--- config.mk ---
export PLATFORM = ihp-sg13g2
export DESIGN_NAME = sequenciador_pc
export DESIGN_NICKNAME = d
export VERILOG_FILES = /design/src/rtl/sequenciador_pc.sv
export SDC_FILE = /design/constraint.sdc
export NUM_CORES = 1
export LEC_CHECK = 0
export BUFFER_PORTS_ARGS = -buffer_cell sg13g2_buf_2
export CORE_AREA = 24 24 129 132
export CTS_BUF_LIST = sg13g2_buf_16
export DETAILED_ROUTE_END_ITERATION = 6
export DIE_AREA = 0 0 153 156
export HOLD_SLACK_MARGIN = 0.15
export PLACE_DENSITY = 0.92
export REMOVE_ABC_BUFFERS = 1
export SLEW_MARGIN = 30
export SYNTH_ARGS = -nofsm -noshare
export SYNTH_HDL_FRONTEND = slang
export SYNTH_SLANG_ARGS = --single-unit
--- constraint.sdc ---
create_clock -name Clock -period 2.9 [get_ports Clock]
set_input_delay 0.29 -clock Clock [delete_from_list [all_inputs] [get_ports Clock]]
set_output_delay 0.29 -clock Clock [all_outputs]
set_load 0.02 [all_outputs]
--- src/rtl/sequenciador_pc.sv ---
// rtl/sequenciador_pc.sv - program counter sequencer with next-PC select code and bounded return stack
module sequenciador_pc #(
    parameter logic [7:0] ENDERECO_RESET = 8'h00,
    parameter int         PROFUNDIDADE   = 4
) (
    input  logic       Clock,
    input  logic       Reset,
    input  logic       Stall,
    input  logic       Desvio,
    input  logic       Salto,
    input  logic       Chamada,
    input  logic       Retorno,
    input  logic [7:0] SaidaMUX4,
    output logic [1:0] Selecao,
    output logic [7:0] PCMais1,
    output logic [7:0] TopoPilha,
    output logic [7:0] PC,
    output logic [2:0] ProfundidadePilha,
    output logic       ErroPilha
);

    localparam logic [2:0] PROF_MAX = 3'(PROFUNDIDADE);

    logic [7:0] pc_q, pc_d;
    logic [2:0] prof_q, prof_d;
    logic       erro_q, erro_d;
    logic       empilha, desempilha;

    // Eight slots so a 3-bit depth indexes the array exactly; only the
    // first PROFUNDIDADE slots are ever written.
    logic [7:0] pilha_q [0:7];

    // Select code for the external 4:1 stage, fixed priority Retorno > Chamada/Salto > Desvio
    always_comb begin
        if (Retorno) begin
            Selecao = 2'b11;
        end else if (Chamada || Salto) begin
            Selecao = 2'b10;
        end else if (Desvio) begin
            Selecao = 2'b01;
        end else begin
            Selecao = 2'b00;
        end
    end

    assign PCMais1           = pc_q + 8'd1;
    assign TopoPilha         = (prof_q == 3'd0) ? 8'h00 : pilha_q[prof_q - 3'd1];
    assign PC                = pc_q;
    assign ProfundidadePilha = prof_q;
    assign ErroPilha         = erro_q;

    // Next-state: PC follows the select stage; Retorno beats Chamada for stack effects
    always_comb begin
        pc_d       = pc_q;
        prof_d     = prof_q;
        erro_d     = erro_q;
        empilha    = 1'b0;
        desempilha = 1'b0;
        if (!Stall) begin
            pc_d = SaidaMUX4;
            if (Retorno) begin
                if (prof_q == 3'd0) begin
                    erro_d = 1'b1;
                end else begin
                    desempilha = 1'b1;
                    prof_d     = prof_q - 3'd1;
                end
            end else if (Chamada) begin
                if (prof_q == PROF_MAX) begin
                    erro_d = 1'b1;
                end else begin
                    empilha = 1'b1;
                    prof_d  = prof_q + 3'd1;
                end
            end
        end
    end

    // State registers; reset overrides stall and every control input
    always_ff @(posedge Clock) begin
        if (Reset) begin
            pc_q   <= ENDERECO_RESET;
            prof_q <= 3'd0;
            erro_q <= 1'b0;
            for (int i = 0; i < 8; i++) begin
                pilha_q[i] <= 8'h00;
            end
        end else begin
            pc_q   <= pc_d;
            prof_q <= prof_d;
            erro_q <= erro_d;
            if (empilha) begin
                pilha_q[prof_q] <= PCMais1;
            end
            if (desempilha) begin
                // Cleared on pop so stale return addresses never resurface
                pilha_q[prof_q - 3'd1] <= 8'h00;
            end
        end
    end

endmodule
### Word-level counts from Yosys, hierarchy flattened

Memories as Yosys holds them, arrays and structs flattened.
Index checks and enable logic that the tools add are counted.

| storage, ports and cells | value |
|---|---|
| register bits | 12 |
| RAM bits | 64 |
| output and inout bits | 30 |
| memories | 1 |

| cells by class | value |
|---|---|
| add/sub/neg operators | 3 |
| equal/unequal tests | 4 |
| mux-type cells | 33 |
| bitwise gates (word level) | 1 |
| reduce and logical (&&, ||, !) cells | 8 |

Memory list:

| name | words | width | rd ports | clocked after Yosys merged registers in | wr ports | line | RTL |
|---|---|---|---|---|---|---|---|
| pilha_q | 8 | 8 | 1 | 0 | 8 | 31 | `logic [7:0] pilha_q [0:7];` |

Operators with widths:

| kind | number |
|---|---|
| $mux W8 | 3 |
| $mux W1 | 22 |
| $mux W3 | 6 |
| $reduce_or A8 Y1 | 2 |
| $add A8 B1 Y8 const B | 1 |
| $reduce_and A4 Y1 | 2 |
| $mux W2 | 2 |
| $ne A2 B2 Y1 const B | 2 |
| $reduce_bool A2 Y1 | 2 |
| $add A3 B1 Y3 const B | 1 |
| $eq A3 B3 Y1 const B | 1 |
| $logic_not A3 Y1 | 1 |
| $sub A3 B1 Y3 const B | 1 |
| $ne A2 B1 Y1 const B | 1 |
| $logic_or A1 B1 Y1 | 1 |
| $not A1 Y1 | 1 |

### Logic depth before layout (Yosys ltp)

Gate-level depths: netlist of run 1.

| logic depth | value |
|---|---|
| word-level depth | 11 |
| mapped depth | 6 |

### Worst setup path before layout of run 1

No wires, ideal clock.

| timing | value |
|---|---|
| path kind | register -> output |
| start | register prof_q[1], in the netlist ProfundidadePilha[1] |
| end | output port TopoPilha[7] |
| data arrival time | 1.186 ns |
| slack | 1.424 ns |
| stages on the path, launching flop included | 7 |
| cell sequence | dfrbpq_1 > buf_1 > buf_1 > nand2_1 > nand3_1 > o21ai_1 > a221oi_1 |

| on the way | value |
|---|---|
| word-level cells in the longest chain between the ends | 3 |
| elaborated cells on any way between the ends | 4 |
| classes of those cells | 1 x add/sub; 1 x mux; 1 x reduce/logical; 1 x memory |

Ends and longest elaborated chain:

| what | line | RTL |
|---|---|---|
| start: declaration | 25 | `logic [2:0] prof_q, prof_d;` |
| start signal: assignment | 90 | `prof_q <= prof_d;` |
| $sub A3 B1 Y3 | 47 | `assign TopoPilha = (prof_q == 3'd0) ? 8'h00 : pilha_q[prof_q - 3'd1];` |
| $mem_v2 Z8 W8 | - |  |
| $mux W8 * | 47 |  |
| end: declaration | 16 | `output logic [7:0] TopoPilha,` |

Every way passes the cells marked *; elsewhere a longest branch is shown, timed or not.

### Worst setup path after layout of run 1

| timing | value |
|---|---|
| start | register prof_q[1], in the netlist ProfundidadePilha[1] |
| end | output port TopoPilha[6] |

Same word-level chain as after synthesis.

==> results of run 1 <==
through the flow:
| stage | instances | hold slack [ns] | area, um^2 |
|---|---|---|---|
| after CTS | 517 | 0.251 | 8430 |
| final | 517 | 0.271 | 8430 |
| after floorplan | 416 | 0.254 | 6990 |
| after global placement | 488 | 0.264 | 7600 |
| after global routing | 517 | 0.264 | 8430 |
| after detailed placement | 488 | 0.268 | 7600 |
cell usage after synthesis (all sizes together):
cell type,number
dfrbpq,68
mux2,53
nor2b,49
nand2,25
buf,21
o21ai,19
a21oi,17
nand2b,16
nor2,15
a22oi,12
and2,12
inv,11
nand4,9
nand3,8
a21o,7
nor3,5
xor2,5
nor4,4
xnor2,4
mux4,3
a221oi,2
and3,2
or2,1
or3,1
tiehi,1
per-layer routing:
layer	GRT usage, %	part of all wire (%)
Metal5	0	0.057
Metal4	0.482	5.6
Metal3	12.0	41
Metal2	22.7	53
registers in the layout, indices dropped and copies added (netlist names):
name / flops
pilha_q: 56
PC: 8
ProfundidadePilha: 3
ErroPilha: 1
report_power, final:
group / total [W] / switching (W) / internal [W]
Sequential: 0.00130 / 0.0000122 / 0.00129
Combinational: 0.000173 / 0.000107 / 0.0000653
Clock: 0.00120 / 0.000341 / 0.000857
Total: 0.00267 / 0.000460 / 0.00221
kinds of logic (layout without fill, tap and decap cells):
family	count (synthesis)	count (layout)
AOI/OAI and AO/OA	57	57
buffers and inverters	32	112
DFF	68	68
muxes	56	56
and+or+nand+nor	147	147
other	1	68
xor gates and xnor gates	9	9
layout make-up:
cell class	count	area, um^2	area share (%)
clock buffer	17	771	9.14
timing repair buffer	72	602	7.14
sequential	68	3330	39.5
clock inverter	12	65.3	0.775
inverter	11	59.9	0.710
tie	68	494	5.85
multi-input combinational	269	3110	36.9
path summary, 6_finish.rpt:
path / depth (start not counted) / endpoint / slack (ns)
setup / recovery: 7 / TopoPilha[6] / 0.96
hold / removal: 1 / pilha_q[4][3]$_SDFFCE_PN0P_ / 0.27
setup reg to reg: 6 / pilha_q[3][6]$_SDFFCE_PN0P_ / 1.21
hold reg to reg: 1 / pilha_q[4][3]$_SDFFCE_PN0P_ / 0.27
worst max-delay path: stages (launching register included):
cell and delay, ns:
sg13g2_dfrbpq_1 0.27, sg13g2_buf_1 0.23, sg13g2_buf_1 0.23, sg13g2_buf_1 0.22
sg13g2_mux2_1 0.21, sg13g2_a22oi_1 0.09, sg13g2_a22oi_1 0.07, sg13g2_buf_2 0.12
==> impl_metrics.prom, run 1 <==
# TYPE chip_impl_metric gauge
chip_impl_info{name="outcome",value="finished with violations"} 1
chip_impl_info{name="violations",value="fanout limit"} 1
chip_impl_metric{name="syn_avg_cell_area",unit="um^2"} 18.1
chip_impl_metric{name="clock_latency_late_sink",unit="ns"} 0.21
chip_impl_metric{name="detail_route.wirelength.metal2",unit="mm"} 7.49
chip_impl_metric{name="wl_metal4",unit="um"} 783
chip_impl_metric{name="period_share",unit="%"} 67.0
chip_impl_metric{name="leakage",unit="nW"} 205
chip_impl_metric{name="final_hold_viol_count",unit=""} 0
chip_impl_metric{name="gpl.final_weighted_congestion",unit=""} 0.551
chip_impl_metric{name="firstDrtPassIters",unit=""} 5
chip_impl_metric{name="achievable-frequency",unit="MHz"} 515
chip_impl_metric{name="ys.warnings.count",unit=""} 1
chip_impl_metric{name="synth_seq_area_share",unit="%"} 49.8
chip_impl_metric{name="critical_path_arrival",unit="ns"} 1.65
chip_impl_metric{name="share_of_layout_cells_above_drive_strength_1",unit="%"} 12.8
chip_impl_info{name="worst_hold_path_type",value="reg2reg"} 1
chip_impl_metric{name="die_x",unit="um"} 153
chip_impl_metric{name="core",unit="um^2"} 10700
chip_impl_metric{name="synth-compound-area-share",unit="%"} 8.59
chip_impl_metric{name="setup-violations-final",unit=""} 0
chip_impl_metric{name="antennaDiodeCount",unit=""} 0
chip_impl_info{name="cell_chosen_for_the_clock_root",value="sg13g2_buf_16"} 1
chip_impl_metric{name="cts-buffers-inserted",unit=""} 17
chip_impl_metric{name="power_density",unit="nW/um^2"} 317
chip_impl_metric{name="postLayoutSetupSlackWorst",unit="ns"} 0.958
chip_impl_metric{name="detailroute.wirelength.metal3",unit="mm"} 5.72
chip_impl_metric{name="mappedNetlistArea",unit="um^2"} 6690
chip_impl_metric{name="vdd_ir_drop_max",unit="uV"} 5360
chip_impl_metric{name="fin_worst_skew",unit="ns"} 0.00354
chip_impl_metric{name="syn_inst",unit=""} 370
chip_impl_metric{name="synthSimpleGateAreaFrac",unit="%"} 19.9
chip_impl_metric{name="number_of_nets_with_antenna_violations_after_routing",unit=""} 0
chip_impl_info{name="synth_largest_area_cell",value="sg13g2_dfrbpq_1"} 1
chip_impl_metric{name="first_pass_grt_wire_length",unit="mm"} 22.4
chip_impl_metric{name="grt_max_degree",unit=""} 17
chip_impl_info{name="crit_start",value="ProfundidadePilha[1]$_SDFFE_PP0P_"} 1
chip_impl_info{name="kind_of_capture_point_of_the_worst_setup_path",value="output pin"} 1
chip_impl_metric{name="clock_sink_count",unit=""} 68
chip_impl_metric{name="drt_first_iter_violations",unit=""} 259
chip_impl_metric{name="final_max_slew_viol_count",unit=""} 0
chip_impl_metric{name="total_power",unit="W"} 0.00267
chip_impl_metric{name="synth_top_area_share",unit="%"} 49.8
chip_impl_metric{name="fanout_violations",unit=""} 1
chip_impl_metric{name="num_vias",unit=""} 3089
chip_impl_metric{name="synth-seq-cells",unit=""} 68
chip_impl_metric{name="finish.net_count",unit=""} 522
chip_impl_info{name="grt_setup_unrepaired",value="no"} 1
chip_impl_info{name="start_kind",value="flip-flop"} 1
chip_impl_metric{name="tapCellCount",unit=""} 0
chip_impl_metric{name="dp_hpwl",unit="mm"} 10.0
chip_impl_metric{name="globalRouteTotalUtil",unit="%"} 8.42
chip_impl_info{name="worstReg2RegStart",value="ProfundidadePilha[1]$_SDFFE_PP0P_"} 1
chip_impl_metric{name="max-cap-violations",unit=""} 0
chip_impl_metric{name="timing_worst_slew_pin_value",unit="ns"} 0.575
chip_impl_metric{name="crit_required",unit="ns"} 2.61
chip_impl_metric{name="io_pins",unit=""} 45
chip_impl_metric{name="ctsLongestPathBuffers",unit=""} 2
chip_impl_metric{name="fin_setup_tns",unit="ns"} 0
chip_impl_metric{name="io_buffer_count",unit=""} 44
chip_impl_metric{name="synth_xor_area_share",unit="%"} 1.95
chip_impl_metric{name="drc",unit=""} 0
chip_impl_metric{name="area_grow_syn2layout",unit="%"} 26.1
chip_impl_info{name="tritoncts",value="done"} 1
chip_impl_metric{name="cts.repair.resized",unit=""} 0
chip_impl_metric{name="via_to_cell_ratio",unit=""} 5.97
chip_impl_metric{name="routed_wirelength",unit="mm"} 14.0
chip_impl_info{name="synth_area_leaders",value="sg13g2_dfrbpq_1 (50%), sg13g2_mux2_1 (14%), sg13g2_nor2b_1 (6.4%), sg13g2_nand2_1 (2.7%), sg13g2_o21ai_1 (2.6%)"} 1
chip_impl_metric{name="post_cts_setup_buffers",unit=""} 0
chip_impl_metric{name="vias_in_the_first_global_route",unit=""} 3218
chip_impl_info{name="highest_count_cells_in_the_layout_ignoring_fill_and_taps",value="sg13g2_dfrbpq_1 (68), sg13g2_tiehi (68), sg13g2_mux2_1 (53)"} 1
chip_impl_metric{name="fillCellCount",unit=""} 396
chip_impl_metric{name="antenna_found_initial",unit=""} 0
chip_impl_metric{name="postCtsHoldBufs",unit=""} 0
chip_impl_metric{name="critPathMaxFanout",unit=""} 7
chip_impl_metric{name="rows",unit=""} 27
chip_impl_metric{name="grt_overflow_total",unit=""} 0
chip_impl_metric{name="pre_cts_slack",unit="ns"} 1.20
chip_impl_metric{name="design.die.area",unit="um^2"} 23900
chip_impl_metric{name="final.min_clock_period",unit="ns"} 1.94
chip_impl_metric{name="clk_pin_slew_worst_paths",unit="ns"} 0.02
chip_impl_metric{name="share_of_cell_area_taken_by_muxes_after_synthesis",unit="%"} 16.1
chip_impl_metric{name="route.detailed.wl_per_inst",unit="um"} 27.1
chip_impl_metric{name="die_y",unit="um"} 156
chip_impl_info{name="timing.setup.critical_path_class",value="reg2out"} 1
chip_impl_metric{name="post_synth_num_cell_types",unit=""} 31
chip_impl_info{name="hp-start",value="pilha_q[4][3]$_SDFFCE_PN0P_"} 1
chip_impl_metric{name="fin_util",unit="%"} 79.0
chip_impl_metric{name="initial_standard_cell_utilization_of_the_core",unit="%"} 62.6
chip_impl_metric{name="ctsHtreeMaxLevel",unit=""} 4
chip_impl_info{name="synth_comb_area_leader",value="simple AND/OR/NAND/NOR gates"} 1
chip_impl_metric{name="maxSlewHeadroom",unit="%"} 77.1
No activity file was read; power rests on OpenSTA's default activity.
==> run 2, diff against run 1 <==
Settings changed: CORE_AREA 24 24 129 132 to 24 24 133 136, DIE_AREA 0 0 153 156 to 0 0 157 160, PLACE_DENSITY 0.92 to 0.86.
Clock period 2.9 ns to 1.88 ns, I/O delays scaled along.
==> impl_metrics.prom, run 2 (synthesis results as in run 1) <==
# TYPE chip_impl_metric gauge
chip_impl_metric{name="fin_util",unit="%"} 73.5
chip_impl_metric{name="final_hold_viol_count",unit=""} 0
chip_impl_metric{name="finish.net_count",unit=""} 526
chip_impl_metric{name="power_density",unit="nW/um^2"} 487
chip_impl_metric{name="die_x",unit="um"} 157
chip_impl_info{name="cell_chosen_for_the_clock_root",value="sg13g2_buf_16"} 1
chip_impl_metric{name="wl_metal4",unit="um"} 623
chip_impl_metric{name="first_pass_grt_wire_length",unit="mm"} 20.8
chip_impl_metric{name="design.die.area",unit="um^2"} 25100
chip_impl_metric{name="vias_in_the_first_global_route",unit=""} 3133
chip_impl_metric{name="fin_setup_tns",unit="ns"} 0
chip_impl_metric{name="max-cap-violations",unit=""} 0
chip_impl_metric{name="fin_worst_skew",unit="ns"} 0.00264
chip_impl_info{name="kind_of_capture_point_of_the_worst_setup_path",value="output pin"} 1
chip_impl_metric{name="initial_standard_cell_utilization_of_the_core",unit="%"} 58.0
chip_impl_metric{name="pre_cts_slack",unit="ns"} 0.403
chip_impl_metric{name="firstDrtPassIters",unit=""} 4
chip_impl_metric{name="cts-buffers-inserted",unit=""} 17
chip_impl_info{name="worst_hold_path_type",value="in2reg"} 1
chip_impl_metric{name="tapCellCount",unit=""} 0
chip_impl_metric{name="crit_required",unit="ns"} 1.69
chip_impl_metric{name="grt_max_degree",unit=""} 17
chip_impl_metric{name="antennaDiodeCount",unit=""} 0
chip_impl_metric{name="globalRouteTotalUtil",unit="%"} 7.45
chip_impl_metric{name="largest_incremental_delay_on_the_critical_path",unit="ns"} 0.29
chip_impl_metric{name="critPathMaxFanout",unit=""} 8
chip_impl_info{name="cp-endpoint",value="TopoPilha[1]"} 1
chip_impl_metric{name="postLayoutSetupSlackWorst",unit="ns"} 0.198
chip_impl_metric{name="gpl.final_weighted_congestion",unit=""} 0.538
chip_impl_metric{name="largest_reg_flops",unit=""} 56
chip_impl_info{name="worstReg2RegStart",value="ProfundidadePilha[0]$_SDFFE_PP0P_"} 1
chip_impl_metric{name="num_vias",unit=""} 3084
chip_impl_metric{name="number_of_nets_with_antenna_violations_after_routing",unit=""} 0
chip_impl_metric{name="timing_worst_slew_pin_value",unit="ns"} 0.543
chip_impl_metric{name="die_y",unit="um"} 160
chip_impl_info{name="critical-path-slowest-cell",value="sg13g2_mux4_1"} 1
chip_impl_info{name="timing.setup.critical_path_class",value="reg2out"} 1
chip_impl_metric{name="maxSlewHeadroom",unit="%"} 78.3
chip_impl_metric{name="area_grow_syn2layout",unit="%"} 26.7
chip_impl_info{name="violations",value="fanout limit"} 1
chip_impl_metric{name="detailroute.wirelength.metal3",unit="mm"} 5.65
chip_impl_info{name="start_kind",value="flip-flop"} 1
chip_impl_metric{name="io_pins",unit=""} 45
chip_impl_metric{name="achievable-frequency",unit="MHz"} 594
chip_impl_metric{name="core",unit="um^2"} 11500
chip_impl_metric{name="ctsHtreeMaxLevel",unit=""} 4
chip_impl_info{name="crit_path_cell_trace",value="buf_1 > buf_1 > mux4_1 > nand2_1 > o21ai_1 > buf_2"} 1
chip_impl_metric{name="critical_path_arrival",unit="ns"} 1.49
chip_impl_metric{name="period_share",unit="%"} 89.5
chip_impl_metric{name="routed_wirelength",unit="mm"} 13.4
chip_impl_info{name="critical_path.reg2reg.endpoint",value="pilha_q[1][6]$_SDFFCE_PN0P_"} 1
chip_impl_info{name="critical_path.most_common_cell",value="sg13g2_buf_1"} 1
chip_impl_metric{name="clock_sink_count",unit=""} 68
chip_impl_info{name="outcome",value="finished with violations"} 1
chip_impl_metric{name="final_max_slew_viol_count",unit=""} 0
chip_impl_metric{name="io_buffer_count",unit=""} 44
chip_impl_metric{name="fanout_violations",unit=""} 1
chip_impl_metric{name="r2r_slack",unit="ns"} 0.38
chip_impl_info{name="highest_count_cells_in_the_layout_ignoring_fill_and_taps",value="sg13g2_dfrbpq_1 (68), sg13g2_tiehi (68), sg13g2_mux2_1 (53)"} 1
chip_impl_metric{name="rows",unit=""} 28
chip_impl_metric{name="via_to_cell_ratio",unit=""} 5.92
chip_impl_metric{name="clock_latency_late_sink",unit="ns"} 0.21
chip_impl_metric{name="ctsLongestPathBuffers",unit=""} 2
chip_impl_metric{name="leakage",unit="nW"} 250
chip_impl_metric{name="drt_first_iter_violations",unit=""} 301
chip_impl_metric{name="clk_pin_slew_worst_paths",unit="ns"} 0.02
chip_impl_info{name="tritoncts",value="done"} 1
chip_impl_info{name="crit_start",value="ProfundidadePilha[1]$_SDFFE_PP0P_"} 1
chip_impl_metric{name="dp_hpwl",unit="mm"} 9.61
chip_impl_info{name="routed.top_layer",value="Metal4"} 1
chip_impl_metric{name="worst_r2r_path_depth",unit=""} 5
chip_impl_metric{name="antenna_found_initial",unit=""} 0
chip_impl_metric{name="vdd_ir_drop_max",unit="uV"} 4600
chip_impl_metric{name="share_of_layout_cells_above_drive_strength_1",unit="%"} 13.1
chip_impl_info{name="grt_setup_unrepaired",value="no"} 1
chip_impl_metric{name="grt_overflow_total",unit=""} 0
chip_impl_info{name="largest_register",value="pilha_q"} 1
chip_impl_metric{name="route.detailed.wl_per_inst",unit="um"} 25.7
chip_impl_metric{name="drc",unit=""} 0
chip_impl_metric{name="final.min_clock_period",unit="ns"} 1.68
chip_impl_metric{name="detail_route.wirelength.metal2",unit="mm"} 7.09
chip_impl_metric{name="setup-violations-final",unit=""} 0
==> run 2: per-layer routing <==
layer | GRT usage (%) | vias to the layer above
Metal5 | 0 | -
Metal1 | - | 1560
Metal2 | 18.9 | 1411
Metal3 | 11.5 | 113
Metal4 | 0.0532 | 0
==> run 2: what timing repair did <==
item	4_1_cts	5_1_grt
setup buffers	0	0
hold buffers	1	0
resized for setup	0	0
endpoints found under the hold margin	1	0
==> run 2: critical path, delay by kind of cell (launching register included) <==
kind | cells | cell delay, ns
compound gates | 1 | 0.05
buf+inv | 3 | 0.62
flops | 1 | 0.26
mux | 1 | 0.29
simple gates | 1 | 0.05
==> run 2: layout make-up <==
type,instances,area (um^2)
sequential,68,3330
multi-input combinational,269,3110
fill,492,3060
clock buffer,17,771
timing repair buffer,76,644
tie,68,494
clock inverter,12,65.3
inverter,11,59.9
==> run 2: worst min path at each step <==
| stage | slack [ns] | from | end | cells after the start |
|---|---|---|---|---|
| after global routing | 0.17 | SaidaMUX4[3] | PC[3]$_SDFFE_PP0N_ | 3 |
| after CTS | 0.15 | SaidaMUX4[6] | PC[6]$_SDFFE_PP0N_ | 3 |
| after floorplan | 0.24 | Reset | PC[0]$_SDFFE_PP0N_ | 1 |
| final | 0.16 | SaidaMUX4[4] | PC[4]$_SDFFE_PP0N_ | 3 |
| after global placement | 0.26 | pilha_q[4][0]$_SDFFCE_PN0P_ | pilha_q[4][0]$_SDFFCE_PN0P_ | 1 |
| after detailed placement | 0.27 | pilha_q[4][4]$_SDFFCE_PN0P_ | pilha_q[4][4]$_SDFFCE_PN0P_ | 1 |
==> run 2: power by group <==
part           total (W)  switching, W  internal (W)
Sequential       0.00201     0.0000178       0.00199
Clock            0.00185      0.000527       0.00132
Combinational   0.000267      0.000164      0.000103
==> run 2: metrics by stage <==
stage          power [W]  area [um^2]  hold WS, ns  instances
2_1_floorplan    0.00218         6990        0.241        416
3_3_place_gp     0.00227         7620        0.265        491
3_5_place_dp     0.00228         7620        0.267        491
4_1_cts          0.00414         8480        0.150        521
5_1_grt          0.00423         8480        0.168        521
6_report         0.00412         8480        0.162        521
==> run 3, diff against run 2 <==
Settings changed: ABC_AREA from default to 1, CORE_AREA 24 24 133 136 to 24 24 132 135, DIE_AREA 0 0 157 160 to 0 0 156 159.
==> impl_metrics.prom, run 3 <==
# TYPE chip_impl_metric gauge
chip_impl_metric{name="design.die.area",unit="um^2"} 24800
chip_impl_metric{name="leakage",unit="nW"} 254
chip_impl_info{name="largest_register",value="pilha_q"} 1
chip_impl_metric{name="timing_worst_slew_pin_value",unit="ns"} 0.345
chip_impl_metric{name="die_x",unit="um"} 156
chip_impl_metric{name="synth_seq_area_share",unit="%"} 51.6
chip_impl_metric{name="post_cts_setup_buffers",unit=""} 0
chip_impl_metric{name="clock_latency_late_sink",unit="ns"} 0.21
chip_impl_metric{name="num_vias",unit=""} 3307
chip_impl_metric{name="period_share",unit="%"} 92.9
chip_impl_metric{name="core",unit="um^2"} 11400
chip_impl_metric{name="global_route.usage.metal4",unit="%"} 0.395
chip_impl_metric{name="groute.layer.metal3.usage",unit="%"} 11.9
chip_impl_metric{name="io_buffer_count",unit=""} 44
chip_impl_metric{name="clk_pin_slew_worst_paths",unit="ns"} 0.02
chip_impl_info{name="layout.cells.most_common",value="sg13g2_nand2_1"} 1
chip_impl_metric{name="vdd_ir_drop_max",unit="uV"} 9580
chip_impl_info{name="busiest_layer",value="Metal2"} 1
chip_impl_info{name="worst_hold_path_type",value="in2reg"} 1
chip_impl_metric{name="setup-violations-final",unit=""} 0
chip_impl_metric{name="final_area",unit="um^2"} 8240
chip_impl_metric{name="fin_worst_skew",unit="ns"} 0.0102
chip_impl_metric{name="final_cells",unit=""} 585
chip_impl_metric{name="max-cap-violations",unit=""} 0
chip_impl_info{name="synth.most_common_cell",value="sg13g2_nand2_1"} 1
chip_impl_info{name="tritoncts",value="done"} 1
chip_impl_info{name="timing.critical_path.max_delay_family",value="simple AND/OR/NAND/NOR gates"} 1
chip_impl_metric{name="total_power",unit="W"} 0.00413
chip_impl_metric{name="postLayoutSetupSlackWorst",unit="ns"} 0.133
chip_impl_metric{name="drc",unit=""} 0
chip_impl_metric{name="crit_required",unit="ns"} 1.96
chip_impl_metric{name="cp_buf_inv_count",unit=""} 4
chip_impl_metric{name="ys.warnings.count",unit=""} 1
chip_impl_metric{name="syn_avg_cell_area",unit="um^2"} 14.9
chip_impl_metric{name="power_density",unit="nW/um^2"} 501
chip_impl_metric{name="post-place-cells",unit=""} 555
chip_impl_metric{name="critical_path_arrival",unit="ns"} 1.83
chip_impl_metric{name="synth-seq-cells",unit=""} 68
chip_impl_metric{name="gpl.final_weighted_congestion",unit=""} 0.533
chip_impl_info{name="synth_common_cells",value="sg13g2_nand2_1 (122), sg13g2_dfrbpq_1 (68), sg13g2_nand3_1 (57)"} 1
chip_impl_metric{name="firstDrtPassIters",unit=""} 4
chip_impl_info{name="critical-path-slowest-cell",value="sg13g2_dlygate4sd3_1"} 1
chip_impl_info{name="synth_largest_area_cell",value="sg13g2_dfrbpq_1"} 1
chip_impl_metric{name="share_of_layout_cells_above_drive_strength_1",unit="%"} 15.2
chip_impl_metric{name="first_pass_grt_wire_length",unit="mm"} 21.5
chip_impl_info{name="cell_chosen_for_the_clock_root",value="sg13g2_buf_16"} 1
chip_impl_metric{name="rows",unit=""} 28
chip_impl_info{name="synth_top_flop_cell",value="sg13g2_dfrbpq_1"} 1
chip_impl_metric{name="cts.repair.resized",unit=""} 0
chip_impl_info{name="kind_of_capture_point_of_the_worst_setup_path",value="flip-flop"} 1
chip_impl_metric{name="area_grow_syn2layout",unit="%"} 27.6
chip_impl_metric{name="final_hold_viol_count",unit=""} 0
chip_impl_metric{name="critPathMaxFanout",unit=""} 8
chip_impl_info{name="timing.setup.critical_path_class",value="in2reg"} 1
chip_impl_metric{name="pre_cts_slack",unit="ns"} 0.332
chip_impl_metric{name="via_to_cell_ratio",unit=""} 5.65
chip_impl_metric{name="grt_max_degree",unit=""} 17
chip_impl_metric{name="route.detailed.wl_per_inst",unit="um"} 23.4
chip_impl_info{name="synth_area_leaders",value="sg13g2_dfrbpq_1 (52%), sg13g2_nand2_1 (14%), sg13g2_nand3_1 (8.0%), sg13g2_inv_1 (3.1%), sg13g2_a21oi_1 (2.8%)"} 1
chip_impl_info{name="outcome",value="finished with violations"} 1
chip_impl_metric{name="syn_inst",unit=""} 434
chip_impl_metric{name="grt_overflow_total",unit=""} 0
chip_impl_metric{name="final_max_slew_viol_count",unit=""} 0
chip_impl_metric{name="ctsHtreeMaxLevel",unit=""} 4
chip_impl_metric{name="die_y",unit="um"} 159
chip_impl_metric{name="vias_in_the_first_global_route",unit=""} 3268
chip_impl_metric{name="maxSlewHeadroom",unit="%"} 86.2
chip_impl_info{name="critical_path.most_common_cell",value="sg13g2_nand2_1"} 1
chip_impl_metric{name="globalRouteTotalUtil",unit="%"} 7.74
chip_impl_metric{name="largest_reg_flops",unit=""} 56
chip_impl_metric{name="ctsLongestPathBuffers",unit=""} 2
chip_impl_metric{name="tapCellCount",unit=""} 0
chip_impl_metric{name="placed_cell_area",unit="um^2"} 7390
chip_impl_metric{name="initial_standard_cell_utilization_of_the_core",unit="%"} 56.5
chip_impl_metric{name="achievable-frequency",unit="MHz"} 572
chip_impl_metric{name="antennaDiodeCount",unit=""} 0
chip_impl_metric{name="synth_top_area_share",unit="%"} 51.6
chip_impl_metric{name="number_of_nets_with_antenna_violations_after_routing",unit=""} 0
chip_impl_info{name="crit_path_cell_trace",value="dlygate4sd3_1 > buf_2 > nor2_2 > nand3_1 > nand2_1 > nand2_2 > nor2b_2 > nand2_2 > buf_1 > inv_4 > nand2_1 > nand2_1"} 1
chip_impl_metric{name="dp_hpwl",unit="mm"} 10.5
chip_impl_info{name="highest_count_cells_in_the_layout_ignoring_fill_and_taps",value="sg13g2_nand2_1 (122), sg13g2_dfrbpq_1 (68), sg13g2_tiehi (68)"} 1
chip_impl_metric{name="fin_setup_tns",unit="ns"} 0
chip_impl_metric{name="finish.net_count",unit=""} 590
chip_impl_metric{name="cts-buffers-inserted",unit=""} 17
chip_impl_metric{name="postCtsHoldBufs",unit=""} 1
chip_impl_metric{name="fanout_violations",unit=""} 1
chip_impl_metric{name="routed_wirelength",unit="mm"} 13.7
chip_impl_metric{name="mappedNetlistArea",unit="um^2"} 6460
chip_impl_metric{name="largest_incremental_delay_on_the_critical_path",unit="ns"} 0.37
chip_impl_info{name="violations",value="fanout limit"} 1
chip_impl_metric{name="metal2_usage",unit="%"} 19.4
chip_impl_metric{name="post_synth_num_cell_types",unit=""} 28
chip_impl_metric{name="clock_sink_count",unit=""} 68
chip_impl_metric{name="drt_first_iter_violations",unit=""} 284
chip_impl_info{name="grt_setup_unrepaired",value="no"} 1
chip_impl_metric{name="io_pins",unit=""} 45
chip_impl_info{name="start_kind",value="primary input"} 1
chip_impl_metric{name="final.min_clock_period",unit="ns"} 1.75
chip_impl_metric{name="antenna_found_initial",unit=""} 0
-- run 3: changes by cell type after synthesis, moves of 6 or more --
| cell | change |
|---|---|
| sg13g2_inv_4 | +6 |
| sg13g2_nand3_1 | +49 |
| sg13g2_mux2_1 | -53 |
| sg13g2_nand2_1 | +97 |
| sg13g2_nand2_2 | +9 |
| sg13g2_inv_1 | +26 |
| sg13g2_and2_1 | -11 |
| sg13g2_nand2b_1 | -16 |
| sg13g2_nor2b_1 | -42 |
| sg13g2_a221oi_1 | +6 |
-- run 3: layout make-up --
cell class                 count  area, um^2
sequential                    68        3330
fill                         528        3190
multi-input combinational    305        2710
clock buffer                  17         771
timing repair buffer          71         604
tie                           68         494
inverter                      44         274
clock inverter                12        65.3
-- run 3: final timing paths --
path	slack (ns)	from	cells after the start	end
hold reg to reg	0.28	pilha_q[4][2]$_SDFFCE_PN0P_	2	pilha_q[4][2]$_SDFFCE_PN0P_
setup reg to reg	0.26	ProfundidadePilha[0]$_SDFFE_PP0P_	11	pilha_q[6][7]$_SDFFCE_PN0P_
setup / recovery	0.13	Reset	12	pilha_q[6][7]$_SDFFCE_PN0P_
hold / removal	0.18	SaidaMUX4[2]	3	PC[2]$_SDFFE_PP0N_
-- run 3: worst reg2reg max path, delay by kind of cell, from the launching register on --
kind,cells,stage delay (ns)
DFF,1,0.27
and+or+nand+nor,9,0.98
buffers and inverters,2,0.23
-- run 3: metrics by stage --
stage	util (%)	hold slack [ns]
floorplan	-	0.241
global route	72.1	0.176
detailed placement	64.7	0.265
finish	72.1	0.176
global placement	64.7	0.271
CTS	72.1	0.163
-- run 3: logic make-up after synthesis --
| logic type | share of synthesized area, % |
|---|---|
| flip-flops | 51.6 |
| other | 0.112 |
| AO/OA/AOI/OAI | 10.5 |
| buffers and inverters | 6.46 |
| AND/OR/NAND/NOR | 30.3 |
| XOR/XNOR | 1.12 |
-- run 3: where the power goes --
group / switching [W] / internal, W
Sequential: 0.0000204 / 0.00200
Clock: 0.000522 / 0.00132
Combinational: 0.000187 / 0.0000764
-- run 3: per-layer routing --
metal,share of wire (%),wire length [um]
Metal5,0,0
Metal3,44,6020
Metal2,50,6860
Metal4,5.9,813
